**src/rtl/regfile_write_arbiter_if.sv**
```systemverilog
// Write-port bundle between WB, the MDU, the hazard unit and the register file.
//
// Handshake: the MDU result channel uses valid/ready. A result transfers on a
// rising clk edge where mdu_valid && mdu_ready are both high. The producer holds
// mdu_reg/mdu_data stable while mdu_valid is high and ready is low. mdu_ready
// never depends on mdu_valid. The WB channel has no ready: wb_we is always
// accepted.
interface regfile_write_arbiter_if;
  logic        wb_we;
  logic [4:0]  wb_reg;
  logic [31:0] wb_data;
  logic        mdu_valid;
  logic        mdu_ready;
  logic [4:0]  mdu_reg;
  logic [31:0] mdu_data;
  logic        rf_we;
  logic [4:0]  rf_waddr;
  logic [31:0] rf_wdata;
  logic [4:0]  q_rs;
  logic [4:0]  q_rt;
  logic        rs_pending;
  logic        rt_pending;
  logic        stall_req;

  // Pipeline side: drives requests and queries, observes the port.
  modport master (
    output wb_we, wb_reg, wb_data, mdu_valid, mdu_reg, mdu_data, q_rs, q_rt,
    input  mdu_ready, rf_we, rf_waddr, rf_wdata, rs_pending, rt_pending, stall_req
  );

  // Arbiter side.
  modport slave (
    input  wb_we, wb_reg, wb_data, mdu_valid, mdu_reg, mdu_data, q_rs, q_rt,
    output mdu_ready, rf_we, rf_waddr, rf_wdata, rs_pending, rt_pending, stall_req
  );
endinterface

```
**src/rtl/regfile_write_arbiter.sv**
```systemverilog
// Shares the register file write port between in-order WB writes and queued
// MDU results. WB always wins. MDU results drain on idle WB cycles. A queued
// result that a granted WB write to the same register overtakes is killed, and
// it is later popped without a write.
module regfile_write_arbiter #(
  parameter int DEPTH        = 2,
  parameter int STARVE_LIMIT = 8
) (
  input logic                  clk,
  input logic                  rst,
  regfile_write_arbiter_if.slave bus
);

  localparam int PW = $clog2(DEPTH);
  localparam int CW = PW + 1;
  localparam int SW = $clog2(STARVE_LIMIT + 1);

  logic [4:0]       q_reg  [DEPTH];
  logic [31:0]      q_data [DEPTH];
  logic [DEPTH-1:0] q_kill;
  logic [DEPTH-1:0] occupied;
  logic [PW-1:0]    rd_ptr;
  logic [PW-1:0]    wr_ptr;
  logic [CW-1:0]    count;
  logic [SW-1:0]    starve;

  logic full;
  logic empty;
  logic wb_use;
  logic head_kill;
  logic pop;
  logic drain;
  logic push;
  logic rs_hit;
  logic rt_hit;

  // A WB write to r0 is treated as an idle cycle, so the queue may drain under it.
  assign full      = (count == CW'(DEPTH));
  assign empty     = (count == '0);
  assign wb_use    = bus.wb_we && (bus.wb_reg != 5'd0);
  assign head_kill = q_kill[rd_ptr];
  assign pop       = !wb_use && !empty;
  assign drain     = pop && !head_kill;
  assign push      = bus.mdu_valid && !full && (bus.mdu_reg != 5'd0);

  // Mark each slot that lies between rd_ptr and rd_ptr+count (modulo DEPTH).
  always_comb begin
    logic [PW-1:0] off;
    occupied = '0;
    off      = '0;
    for (int i = 0; i < DEPTH; i++) begin
      off         = PW'(i) - rd_ptr;
      occupied[i] = ({1'b0, off} < count);
    end
  end

  // Report a hazard when a live (occupied, not killed) entry matches a query register.
  always_comb begin
    rs_hit = 1'b0;
    rt_hit = 1'b0;
    for (int i = 0; i < DEPTH; i++) begin
      if (occupied[i] && !q_kill[i] && (q_reg[i] == bus.q_rs)) rs_hit = 1'b1;
      if (occupied[i] && !q_kill[i] && (q_reg[i] == bus.q_rt)) rt_hit = 1'b1;
    end
  end

  assign bus.rs_pending = rs_hit && (bus.q_rs != 5'd0);
  assign bus.rt_pending = rt_hit && (bus.q_rt != 5'd0);
  assign bus.mdu_ready  = !full;
  assign bus.stall_req  = (starve >= SW'(STARVE_LIMIT));
  // Gate rf_we with rst so that a WB request seen during reset cannot write.
  assign bus.rf_we      = !rst && (wb_use || drain);
  assign bus.rf_waddr   = wb_use ? bus.wb_reg  : q_reg[rd_ptr];
  assign bus.rf_wdata   = wb_use ? bus.wb_data : q_data[rd_ptr];

  // Store the payload of an accepted result. This storage needs no reset because occupancy is tracked separately.
  always_ff @(posedge clk) begin
    if (push) begin
      q_reg[wr_ptr]  <= bus.mdu_reg;
      q_data[wr_ptr] <= bus.mdu_data;
    end
  end

  // Update the queue pointers and occupancy. Set WAW kill bits for entries that a granted WB write overtakes.
  always_ff @(posedge clk or posedge rst) begin
    if (rst) begin
      rd_ptr <= '0;
      wr_ptr <= '0;
      count  <= '0;
      q_kill <= '0;
    end else begin
      for (int i = 0; i < DEPTH; i++) begin
        if (wb_use && (q_reg[i] == bus.wb_reg)) q_kill[i] <= 1'b1;
      end
      // An entry entering on this edge is younger than the WB write, so it stays live.
      if (push) begin
        q_kill[wr_ptr] <= 1'b0;
        wr_ptr         <= wr_ptr + 1'b1;
      end
      if (pop) rd_ptr <= rd_ptr + 1'b1;
      case ({push, pop})
        2'b10:   count <= count + 1'b1;
        2'b01:   count <= count - 1'b1;
        default: count <= count;
      endcase
    end
  end

  // Count the cycles a live head waits behind WB. The counter saturates at the limit.
  always_ff @(posedge clk or posedge rst) begin
    if (rst) begin
      starve <= '0;
    end else if (empty || pop) begin
      starve <= '0;
    end else if (!head_kill && (starve != SW'(STARVE_LIMIT))) begin
      starve <= starve + 1'b1;
    end
  end

endmodule

```
**src/flat_wrapper.sv**
```systemverilog
// flat-port wrapper written by rule: the top's interface ports become plain ports
module regfile_write_arbiter_flat 
#(
  parameter int DEPTH        = 2,
  parameter int STARVE_LIMIT = 8
)
  (clk, rst, bus_wb_we, bus_wb_reg, bus_wb_data, bus_mdu_valid, bus_mdu_reg, bus_mdu_data, bus_q_rs, bus_q_rt, bus_mdu_ready, bus_rf_we, bus_rf_waddr, bus_rf_wdata, bus_rs_pending, bus_rt_pending, bus_stall_req);
  regfile_write_arbiter_if bus_i ();
  input logic clk;
  input logic rst;
  input wire logic [$bits(bus_i.wb_we)-1:0] bus_wb_we;
  input wire logic [$bits(bus_i.wb_reg)-1:0] bus_wb_reg;
  input wire logic [$bits(bus_i.wb_data)-1:0] bus_wb_data;
  input wire logic [$bits(bus_i.mdu_valid)-1:0] bus_mdu_valid;
  input wire logic [$bits(bus_i.mdu_reg)-1:0] bus_mdu_reg;
  input wire logic [$bits(bus_i.mdu_data)-1:0] bus_mdu_data;
  input wire logic [$bits(bus_i.q_rs)-1:0] bus_q_rs;
  input wire logic [$bits(bus_i.q_rt)-1:0] bus_q_rt;
  output wire logic [$bits(bus_i.mdu_ready)-1:0] bus_mdu_ready;
  output wire logic [$bits(bus_i.rf_we)-1:0] bus_rf_we;
  output wire logic [$bits(bus_i.rf_waddr)-1:0] bus_rf_waddr;
  output wire logic [$bits(bus_i.rf_wdata)-1:0] bus_rf_wdata;
  output wire logic [$bits(bus_i.rs_pending)-1:0] bus_rs_pending;
  output wire logic [$bits(bus_i.rt_pending)-1:0] bus_rt_pending;
  output wire logic [$bits(bus_i.stall_req)-1:0] bus_stall_req;
  assign bus_i.wb_we = bus_wb_we;
  assign bus_i.wb_reg = bus_wb_reg;
  assign bus_i.wb_data = bus_wb_data;
  assign bus_i.mdu_valid = bus_mdu_valid;
  assign bus_i.mdu_reg = bus_mdu_reg;
  assign bus_i.mdu_data = bus_mdu_data;
  assign bus_i.q_rs = bus_q_rs;
  assign bus_i.q_rt = bus_q_rt;
  assign bus_mdu_ready = bus_i.mdu_ready;
  assign bus_rf_we = bus_i.rf_we;
  assign bus_rf_waddr = bus_i.rf_waddr;
  assign bus_rf_wdata = bus_i.rf_wdata;
  assign bus_rs_pending = bus_i.rs_pending;
  assign bus_rt_pending = bus_i.rt_pending;
  assign bus_stall_req = bus_i.stall_req;
  regfile_write_arbiter #(.DEPTH(DEPTH), .STARVE_LIMIT(STARVE_LIMIT)) u_core (.clk(clk), .rst(rst), .bus(bus_i));
endmodule
```
**config.mk**
```make
export PLATFORM = ihp-sg13g2
export DESIGN_NAME = regfile_write_arbiter_flat
export DESIGN_NICKNAME = d
export VERILOG_FILES = /design/src/rtl/regfile_write_arbiter_if.sv /design/src/rtl/regfile_write_arbiter.sv /design/src/flat_wrapper.sv
export SDC_FILE = /design/constraint.sdc
export NUM_CORES = 1
export LEC_CHECK = 0
export BUFFER_PORTS_ARGS = -buffer_cell sg13g2_buf_2
export CAP_MARGIN = 10
export CORE_MARGIN = 20
export CORE_UTILIZATION = 58
export CTS_CLUSTER_DIAMETER = 100
export CTS_CLUSTER_SIZE = 5
export DETAILED_ROUTE_END_ITERATION = 7
export GPL_ROUTABILITY_DRIVEN = 0
export GPL_TIMING_DRIVEN = 0
export PLACE_DENSITY = 0.93
export SYNTH_ARGS = -nofsm -noshare
export SYNTH_HDL_FRONTEND = slang
export SYNTH_SLANG_ARGS = --single-unit
```
**constraint.sdc**
```tcl
create_clock -name clk -period 2 [get_ports clk]
set_input_delay 0.4 -clock clk [delete_from_list [all_inputs] [get_ports clk]]
set_output_delay 0.4 -clock clk [all_outputs]
set_load 0.005 [all_outputs]
```
==> flow_summary.json, run 1 <==
{
  "first_pass_iters": 4,
  "crit_slowest_cell": "buf_2",
  "finClkSkew_ns": 0.002722,
  "cts_buffers": 17,
  "slew_viol_final": 0,
  "p_per_cell_area_nw_per_um2": 665.5,
  "timing.rr.end": "u_core.q_data[1][23]",
  "top_cell_type_s_share_of_synthesized_area_pct": 49.13,
  "fmax_mhz": 519.4,
  "final-instance-count-excl-fill": 708,
  "clock_sink_count": 84,
  "timing_hold_violations_final": 0,
  "cp_launch_type": "primary input",
  "clock-root-buffer": "buf_4",
  "via_count_of_the_first_global_routing_pass": 4076,
  "p_leak_nw": 288.3,
  "worstMarginPinSlew_ns": 0.3913,
  "post-route-drc-count": 0,
  "yosysUniqueCellTypes": 27,
  "num-nets-final": 786,
  "setup-violations-final": 0,
  "cells_on_worst_hold_path": 2,
  "r2r_cells": 9,
  "initial_antenna_violation_count": 0,
  "synthDominantAreaCellType": "dfrbpq_1",
  "reg2reg_setup_slack_ns": 0.23,
  "grt_use_total_pct": 9.835,
  "timing.critical_path.to_type": "output port",
  "drt_total_wl_mm": 18.74,
  "path_buf_inv": 7,
  "final_antenna_net_count": 0,
  "period_minus_slack_ns": 1.925,
  "status": "complete, but fails checks",
  "die_width_um": 160.2,
  "ys.warnings.count": 1,
  "cts.htree.levels": 4,
  "core.rowCount": 31,
  "num_antenna_cells": 0,
  "clock_tree_buffer_depth": 2,
  "clkSlewWorstSetupHoldPaths_ns": 0.03,
  "dpl.hpwl_mm": 15.21,
  "cts_hold_buffers": 0,
  "core_area_um2": 14060,
  "io_pins": 130,
  "clk-insertion-delay-late_ns": 0.33,
  "first_pass_grt_wire_length_mm": 28.63,
  "area_growth_pct": 28.57,
  "tapCellCount": 0,
  "critical_path.max_stage_delay_ns": 0.14,
  "largest_reg_flops": 64,
  "drtIter0Drc": 207,
  "worstHoldStart": "bus_mdu_data[1]",
  "timing.critical_path.fanout_max": 8,
  "max_fanout_violation_count": 1,
  "most_repeated_library_cell_on_the_critical_path": "buf_2",
  "synthesis.area_per_instance_um2": 18.53,
  "start_util_pct": 59.56,
  "most_common_flop_cell_mapped_by_yosys": "dfrbpq_1",
  "cell_count_post_placement": 678,
  "cts_tree": "done",
  "die_height_um": 160.2,
  "yosysSeqAreaShare_pct": 49.13,
  "timing.max_slew.rel_slack_pct": 84.40,
  "final_min_period_over_clock_period_pct": 96.27,
  "avgRoutedWirePerCell_um": 26.47,
  "timing.rr.start": "u_core.count[0]",
  "timing.critical_path.arrival_ns": 1.53,
  "post_drt_via_cell_ratio": 5.558,
  "totalNegativeSetupSlack_ns": 0,
  "syn_area_um2": 8375,
  "fp.dieArea_um2": 25650,
  "timing.critical_path.cells": "buf_2, nor3_1, a21oi_1, buf_2, buf_2, buf_2, buf_2, buf_2, o21ai_1, buf_2",
  "n_fill_cell": 575,
  "grt_max_degree": 17,
  "post_route_cells_drive_above_1_share_pct": 24.86,
  "irDropWorstVdd_v": 0.008224,
  "synthTopCellsByArea": "dfrbpq_1 (49%), mux2_1 (16%), a21oi_1 (4.8%)",
  "unrepaired_setup_endpoints_after_global_routing": "no",
  "max_cap_violations": 0,
  "fin_util_pct": 76.58,
  "placement.io_buffers": 129,
  "whs_endpoint": "u_core.q_data[1][1]",
  "timing.critical_path.max_delay_family": "buffers and inverters",
  "mapped_cells": 452,
  "total_vias_in_the_final_route": 3935,
  "required_ns": 1.60,
  "failing_checks": "fanout limit",
  "total_gr_overflow": 0,
  "critical_path_class": "primary input to output port",
  "postSynthRegisterBits": 84,
  "hp-class": "primary input to flop"
}
-- what timing repair did --
action	4_1_cts	5_1_grt
endpoints found under the setup margin	23	11
gates resized for setup	11	9
setup buffers	0	0
pin swaps	0	1
-- routing by layer --
layer / up-vias / track usage, % / part of all wire [%] / wire [um]
Metal1: 2034 / - / - / -
Metal2: 1795 / 25.41 / 54 / 10070
Metal3: 106 / 15.16 / 43 / 8149
Metal4: 0 / 0 / 2.8 / 524
Metal5: - / 0 / 0 / 0
-- logic make-up (layout without fill, tap and decap cells) --
kind of cell,count (synthesis),in the layout,share of synthesized area [%]
AOI/OAI and AO/OA,89,89,9.899
xor gates and xnor gates,35,35,6.066
other,1,74,0.08666
muxes,75,75,16.25
and+or+nand+nor,119,119,12.11
DFF,84,84,49.13
buffers and inverters,49,232,6.456
-- through the flow --
step	setup slack [ns]	instance area (um^2)	hold slack (ns)	total power [mW]
6_report	0.07463	10770	0.2629	7.167
5_1_grt	0.006606	10770	0.2394	7.500
4_1_cts	0.03402	10730	0.2479	7.149
3_5_place_dp	-0.1139	10250	0.2970	6.054
3_3_place_gp	0.1424	10080	0.2835	5.853
2_1_floorplan	0.5615	8905	0.2692	5.252
-- cells in the mapped netlist, types with 2 or more instances --
cell      count
nor3_1        9
buf_4         3
buf_1        26
nor4_1        2
nor2b_1      39
o21ai_1      38
nand3_1       2
nor2_1       11
nand2_1      45
dfrbpq_1     84
buf_16        3
xnor2_1      16
nand2b_1      2
xor2_1       19
inv_1        11
a22oi_1       3
mux2_1       75
a21o_1        3
buf_8         4
a21oi_1      44
nand4_1       6
buf_2         2
-- layout by cell type (no fill, tap or decap), drive strengths merged --
cell / Yosys / final
a21o: 3 / 3
a21oi: 45 / 45
a22oi: 3 / 3
and3: 1 / 1
buf: 38 / 209
dfrbpq: 84 / 84
inv: 11 / 23
mux2: 75 / 75
nand2: 45 / 45
nand2b: 3 / 3
nand3: 2 / 2
nand4: 6 / 6
nor2: 11 / 11
nor2b: 39 / 39
nor3: 9 / 9
nor4: 3 / 3
o21ai: 38 / 38
tiehi: 1 / 74
xnor2: 16 / 16
xor2: 19 / 19
-- worst max-delay path by stage --
stage	slack (ns)	depth (start not counted)	endpoint	startpoint
floorplan	0.56	6	bus_rf_waddr[0]	bus_wb_reg[3]
global placement	0.14	8	bus_rf_waddr[1]	bus_wb_reg[3]
detailed placement	-0.11	10	bus_rf_wdata[24]	bus_wb_reg[3]
CTS	0.03	10	bus_rf_waddr[1]	bus_wb_reg[3]
global route	0.007	10	bus_rf_wdata[24]	bus_wb_reg[3]
finish	0.07	10	bus_rf_wdata[24]	bus_wb_reg[3]
-- power breakdown --
part | internal (mW) | switching [mW] | total, mW
clock | 0.621 | 0.437 | 1.06
combinational | 1.37 | 1.12 | 2.48
sequential | 3.37 | 0.257 | 3.62
-- area by class of cell --
cell class	instances	area, um^2	share of cell area [%]
flip-flops and latches	84	4115	38.21
multi-input cells	318	3712	34.47
inverters	11	59.88	0.5560
plain buffers	38	491.7	4.566
tie cells	74	537.1	4.987
repair buffers	154	1395	12.96
clock buffers	17	391.9	3.639
clock inverters	12	65.32	0.6066
(Power assumes the default switching activity.)
==> inputs of run 2 (changes only) <==
CELL_PAD_IN_SITES_DETAIL_PLACEMENT = 1   (was unset)
CELL_PAD_IN_SITES_GLOBAL_PLACEMENT = 2   (was unset)
CORE_UTILIZATION = 39   (was 58)
PLACE_DENSITY = 0.94   (was 0.93)
==> flow_summary.json, run 2 (synthesized netlist as in run 1, its figures left out) <==
{
  "status": "complete, but fails checks",
  "failing_checks": "fanout limit",
  "clkSlewWorstSetupHoldPaths_ns": 0.03,
  "worstHoldStart": "u_core.wr_ptr",
  "unrepaired_setup_endpoints_after_global_routing": "no",
  "cp_launch_type": "primary input",
  "whs_endpoint": "u_core.wr_ptr",
  "num-nets-final": 786,
  "timing.max_slew.rel_slack_pct": 84.48,
  "fp.dieArea_um2": 34800,
  "critical_path_class": "primary input to output port",
  "max_fanout_violation_count": 1,
  "total_gr_overflow": 0,
  "placement.io_buffers": 129,
  "critical_path.max_stage_delay_ns": 0.14,
  "timing.rr.end": "u_core.q_data[1][23]",
  "n_fill_cell": 1395,
  "most_repeated_library_cell_on_the_critical_path": "buf_2",
  "crit_slowest_cell": "o21ai_1",
  "first_pass_grt_wire_length_mm": 31.45,
  "avgRoutedWirePerCell_um": 29.72,
  "final_antenna_net_count": 0,
  "grt_use_total_pct": 8.187,
  "total_power_mw": 7.914,
  "cts.htree.levels": 4,
  "timing.rr.start": "u_core.count[0]",
  "via_count_of_the_first_global_routing_pass": 4306,
  "start_util_pct": 39.96,
  "fmax_mhz": 524.8,
  "post_cts_setup_repair_buffer_count": 0,
  "reg2reg_setup_slack_ns": 0.20,
  "num_antenna_cells": 0,
  "whs_ns": 0.2994,
  "layout.cells.most_common": "buf_2",
  "slew_viol_final": 0,
  "post_drt_via_cell_ratio": 5.355,
  "required_ns": 1.60,
  "total_vias_in_the_final_route": 3791,
  "final_min_period_over_clock_period_pct": 95.27,
  "setup-violations-final": 0,
  "post-route-drc-count": 0,
  "io_pins": 130,
  "max_cap_violations": 0,
  "die_height_um": 186.5,
  "die_width_um": 186.5,
  "worstMarginPinSlew_ns": 0.3891,
  "cts_tree": "done",
  "timing.critical_path.cells": "buf_2, nor3_2, a21oi_1, buf_2, buf_2, buf_4, buf_2, buf_4, o21ai_1, buf_2",
  "core_area_um2": 20960,
  "core.rowCount": 38,
  "timing_hold_violations_final": 0,
  "cells_on_worst_hold_path": 1,
  "largest_reg_flops": 64,
  "drt_total_wl_mm": 21.04,
  "p_leak_nw": 627.2,
  "grt_max_degree": 17,
  "p_per_cell_area_nw_per_um2": 710.4,
  "post_route_cells_drive_above_1_share_pct": 24.72,
  "area_growth_pct": 33.02,
  "layout_common_cells": "buf_2 (137), dfrbpq_1 (84), mux2_1 (75)",
  "clk-insertion-delay-late_ns": 0.29,
  "first_pass_iters": 4,
  "timing.critical_path.arrival_ns": 1.51,
  "tapCellCount": 0,
  "hp-class": "flop to flop",
  "cts_buffers": 17,
  "finClkSkew_ns": 0.002263,
  "irDropWorstVdd_v": 0.009606,
  "clock_sink_count": 84,
  "period_minus_slack_ns": 1.905,
  "r2r_cells": 9,
  "drtIter0Drc": 114,
  "timing.critical_path.to_type": "output port",
  "initial_antenna_violation_count": 0,
  "timing.critical_path.fanout_max": 8,
  "clock-root-buffer": "buf_8",
  "dpl.hpwl_mm": 16.79,
  "clock_tree_buffer_depth": 2
}
[run 2: cell types whose count changed in the layout (fill, tap and decap cells not counted)]
cell    delta
nor3_1     -1
buf_2      -4
buf_16    +16
buf_8     -15
buf_1      +2
buf_4      +1
nor3_2     +1
[run 2: area by class of cell]
| cell class | instances | area [um^2] | area share (%) |
|---|---|---|---|
| sequential | 84 | 4115 | 36.94 |
| inverter | 11 | 59.88 | 0.5375 |
| multi-input combinational | 318 | 3720 | 33.39 |
| clock buffer | 17 | 749.3 | 6.726 |
| clock inverter | 12 | 65.32 | 0.5863 |
| buffer | 38 | 488.1 | 4.381 |
| tie | 74 | 537.1 | 4.821 |
| timing repair buffer | 154 | 1406 | 12.62 |
[run 2: per-stage QoR]
stage | cell area, um^2 | instances | utilization, % | setup WS, ns | TNS [ns]
detailed placement | 10260 | 679 | 48.94 | -0.1797 | -7.135
finish | 11140 | 708 | 53.15 | 0.09458 | 0
CTS | 11100 | 708 | 52.97 | 0.02132 | 0
global route | 11140 | 708 | 53.15 | 0.0007773 | 0
floorplan | 8905 | 525 | - | 0.5615 | 0
global placement | 10080 | 654 | 48.07 | 0.07339 | 0
[run 2: how the worst max path moves through the flow]
stage                        startpoint                to  cells after the start
after floorplan           bus_wb_reg[3]   bus_rf_waddr[0]                      6
after global placement    bus_wb_reg[3]  bus_rf_wdata[21]                      8
after detailed placement  bus_wb_reg[3]   bus_rf_waddr[3]                     10
after CTS                 bus_wb_reg[3]  bus_rf_wdata[22]                     10
after global routing      u_core.rd_ptr  bus_rf_wdata[21]                      9
final                     bus_wb_reg[3]   bus_rf_waddr[3]                     10
[run 2: where the power goes]
group	switching, mW	internal, mW
clock	0.571	1.21
combinational	1.14	1.36
sequential	0.257	3.37
[run 2: what timing repair did]
action / CTS / global route
cloned: 0 / 0
setup endpoints to repair: 25 / 20
hold buffers: 0 / 0
endpoints found under the hold margin: 0 / 0
pin swaps: 1 / 1
gates resized for setup: 13 / 8
[run 2: critical path, delay by kind of cell]
kind | cells | cell delay (ns)
simple gates | 1 | 0.11
buf+inv | 7 | 0.77
compound gates | 2 | 0.23
[run 2: routing by layer]
| layer | track usage, % | vias up | routed length, um |
|---|---|---|---|
| Metal1 | - | 2030 | - |
| Metal2 | 20.42 | 1732 | 11560 |
| Metal3 | 13.01 | 29 | 9157 |
| Metal4 | 0.1438 | 0 | 328 |
| Metal5 | 0 | - | 0 |
==> inputs of run 3 (changes only) <==
ABC_AREA = 1   (was unset)
CORE_UTILIZATION = 37   (was 39)
==> flow_summary.json, run 3 <==
{
  "status": "complete, but fails checks",
  "failing_checks": "fanout limit",
  "timing.critical_path.cells": "buf_2, inv_1, nand3_1, nor2_2, nor2b_2, buf_8, buf_4, buf_4, buf_4, buf_4, o21ai_1, buf_2",
  "timing.critical_path.max_delay_family": "buffers and inverters",
  "drtIter0Drc": 185,
  "most_repeated_library_cell_on_the_critical_path": "buf_4",
  "whs_endpoint": "u_core.q_data[0][23]",
  "cts_tree": "done",
  "largest_reg_flops": 64,
  "synthesis.area_per_instance_um2": 14.61,
  "setup_ws_post_layout_ns": 0.1028,
  "drt_total_wl_mm": 23.28,
  "setup-violations-final": 0,
  "slew_viol_final": 0,
  "fmax_mhz": 527.1,
  "internal_power_mw": 5.690,
  "highest_layer": "Metal4",
  "clock_tree_buffer_depth": 2,
  "synth_common_cells": "o21ai_1 (148), nand2_1 (129), dfrbpq_1 (84)",
  "worstHoldStart": "u_core.q_data[0][23]",
  "die_height_um": 193.7,
  "first_pass_iters": 4,
  "postSynthRegisterBits": 84,
  "die_width_um": 193.7,
  "clk-insertion-delay-late_ns": 0.30,
  "critical_path.max_stage_delay_ns": 0.15,
  "first_pass_grt_wire_length_mm": 34.97,
  "placement.io_buffers": 129,
  "crit_slowest_cell": "o21ai_1",
  "fp.dieArea_um2": 37510,
  "clkSlewWorstSetupHoldPaths_ns": 0.03,
  "yosysSeqAreaShare_pct": 47.09,
  "pwr-share-seq_pct": 44.8,
  "start_util_pct": 38.71,
  "final_min_period_over_clock_period_pct": 94.86,
  "max_cap_violations": 0,
  "whs_ns": 0.2896,
  "timing.critical_path.arrival_ns": 1.50,
  "final_antenna_net_count": 0,
  "r2r_cells": 13,
  "timing.rr.start": "u_core.count[1]",
  "grt_use_total_pct": 8.409,
  "timing.max_slew.rel_slack_pct": 86.23,
  "core_area_um2": 22570,
  "period_minus_slack_ns": 1.897,
  "final-instance-count-excl-fill": 862,
  "n_fill_cell": 1650,
  "total_vias_in_the_final_route": 4552,
  "timing.rr.end": "u_core.q_data[0][24]",
  "synthTopCellsByArea": "dfrbpq_1 (47%), o21ai_1 (15%), nand2_1 (11%)",
  "avgRoutedWirePerCell_um": 27.00,
  "worstMarginPinSlew_ns": 0.3452,
  "grt_max_degree": 17,
  "power.net_switching_mw": 2.263,
  "clock_sink_count": 84,
  "cells_on_worst_hold_path": 2,
  "fin_util_pct": 51.07,
  "initial_antenna_violation_count": 0,
  "cts_buffers": 17,
  "num-nets-final": 940,
  "ys.warnings.count": 1,
  "synthDominantAreaCellType": "dfrbpq_1",
  "syn_area_um2": 8738,
  "reg2reg_setup_slack_ns": 0.42,
  "irDropWorstVdd_v": 0.01033,
  "cell_count_post_placement": 832,
  "num_antenna_cells": 0,
  "core.rowCount": 39,
  "metal4WireLength_um": 564,
  "path_buf_inv": 8,
  "synth_most_common_cell": "o21ai_1",
  "post-route-drc-count": 0,
  "p_per_cell_area_nw_per_um2": 690.1,
  "layout.cells.most_common": "o21ai_1",
  "top_cell_type_s_share_of_synthesized_area_pct": 47.09,
  "critical_path_class": "primary input to output port",
  "p_comb_share_pct": 32.9,
  "timing_hold_violations_final": 0,
  "area_growth_pct": 31.91,
  "detailedPlace.worstSlack_ns": -0.1495,
  "metal3_length_mm": 9.531,
  "via_count_of_the_first_global_routing_pass": 4900,
  "total_gr_overflow": 0,
  "dpl.hpwl_mm": 18.81,
  "sw_frac_of_total_pct": 28.45,
  "hp-class": "flop to flop",
  "timing.critical_path.to_type": "output port",
  "cp_launch_type": "primary input",
  "yosysUniqueCellTypes": 26,
  "post_cts_setup_repair_buffer_count": 0,
  "finClkSkew_ns": 0.005631,
  "post_route_cells_drive_above_1_share_pct": 22.27,
  "layout_common_cells": "o21ai_1 (148), buf_2 (140), nand2_1 (129)",
  "most_common_flop_cell_mapped_by_yosys": "dfrbpq_1",
  "max_fanout_violation_count": 1,
  "mapped_cells": 598,
  "post_drt_via_cell_ratio": 5.281,
  "metal2_wire_length_mm": 13.18,
  "pwr-share-clk_pct": 22.3,
  "cts.htree.levels": 4,
  "tapCellCount": 0,
  "p_leak_nw": 675.6,
  "io_pins": 130,
  "required_ns": 1.60,
  "timing.critical_path.fanout_max": 8,
  "unrepaired_setup_endpoints_after_global_routing": "yes",
  "clock-root-buffer": "buf_8"
}
-- run 3: changes by cell type after synthesis, moves of 9 or more --
cell      delta
mux2_1      -75
nand2_1     +84
inv_1       +47
a21oi_1     -36
buf_8       +10
o21ai_1    +110
nor2b_1     -37
nand2b_1    +35
xnor2_1     -12
nand3_1      +9
xor2_1      +10
-- run 3: cell families after synthesis --
| kind of cell | synth area share [%] |
|---|---|
| simple gates | 19.87 |
| other cells | 0.08306 |
| compound gates | 16.20 |
| flops | 47.09 |
| xor+xnor | 5.482 |
| buf+inv | 11.27 |
-- run 3: power by group through the flow --
stage	logic (mW)	registers, mW	clock network (mW)
after global placement	2.38	3.55	0
after floorplan	1.68	3.51	0
after detailed placement	2.58	3.58	0
after CTS	2.62	3.56	1.80
final	2.62	3.56	1.77
after global routing	2.91	3.61	1.86
-- run 3: how the worst max path moves through the flow --
stage,from,endpoint,depth (start not counted)
after floorplan,bus_wb_reg[0],bus_rf_wdata[10],8
after global placement,bus_wb_reg[0],bus_rf_waddr[3],10
after detailed placement,bus_wb_reg[2],bus_rf_waddr[3],12
after CTS,bus_wb_reg[4],bus_rf_waddr[3],12
after global routing,bus_wb_reg[0],bus_rf_waddr[3],12
final,bus_wb_reg[0],bus_rf_waddr[3],12
-- run 3: routing by layer --
| metal | GRT usage, % | vias to the layer above |
|---|---|---|
| Metal1 | - | 2426 |
| Metal2 | 22.35 | 2065 |
| Metal3 | 12.39 | 61 |
| Metal4 | 0 | 0 |
| Metal5 | 0 | - |
-- run 3: stage by stage --
| step | setup TNS (ns) | cell area, um^2 | power [mW] |
|---|---|---|---|
| after floorplan | 0 | 9268 | 5.190 |
| after global placement | 0 | 10440 | 5.933 |
| after detailed placement | -2.351 | 10670 | 6.163 |
| after CTS | -0.01520 | 11490 | 7.982 |
| after global routing | -0.01045 | 11530 | 8.380 |
| final | 0 | 11530 | 7.954 |
-- run 3: timing repair --
action / in CTS / in global routing
hold buffers: 0 / 0
endpoints found under the setup margin: 24 / 35
gates resized for setup: 5 / 9
pin swaps: 0 / 1
-- run 3: area by class of cell --
| class | instances | area [um^2] | share of cell area (%) |
|---|---|---|---|
| Sequential cell | 84 | 4115 | 35.70 |
| Multi-Input combinational cell | 407 | 3634 | 31.53 |
| Timing Repair Buffer | 162 | 1441 | 12.50 |
| Clock buffer | 17 | 749.3 | 6.501 |
| Buffer | 43 | 626.0 | 5.430 |
| Tie cell | 74 | 537.1 | 4.659 |
| Inverter | 63 | 359.3 | 3.117 |
| Clock inverter | 12 | 65.32 | 0.5667 |
-- run 3: worst reg2reg max path, stage delays in order, from the launching register on --
cell	delay [ns]
dfrbpq_1	0.21
nand2_2	0.08
nand2_2	0.05
inv_2	0.03
nand2_2	0.05
inv_2	0.04
nand2b_2	0.04
buf_8	0.08
buf_16	0.07
buf_1	0.28
buf_8	0.16
buf_1	0.18
nand2_1	0.11
o21ai_1	0.05
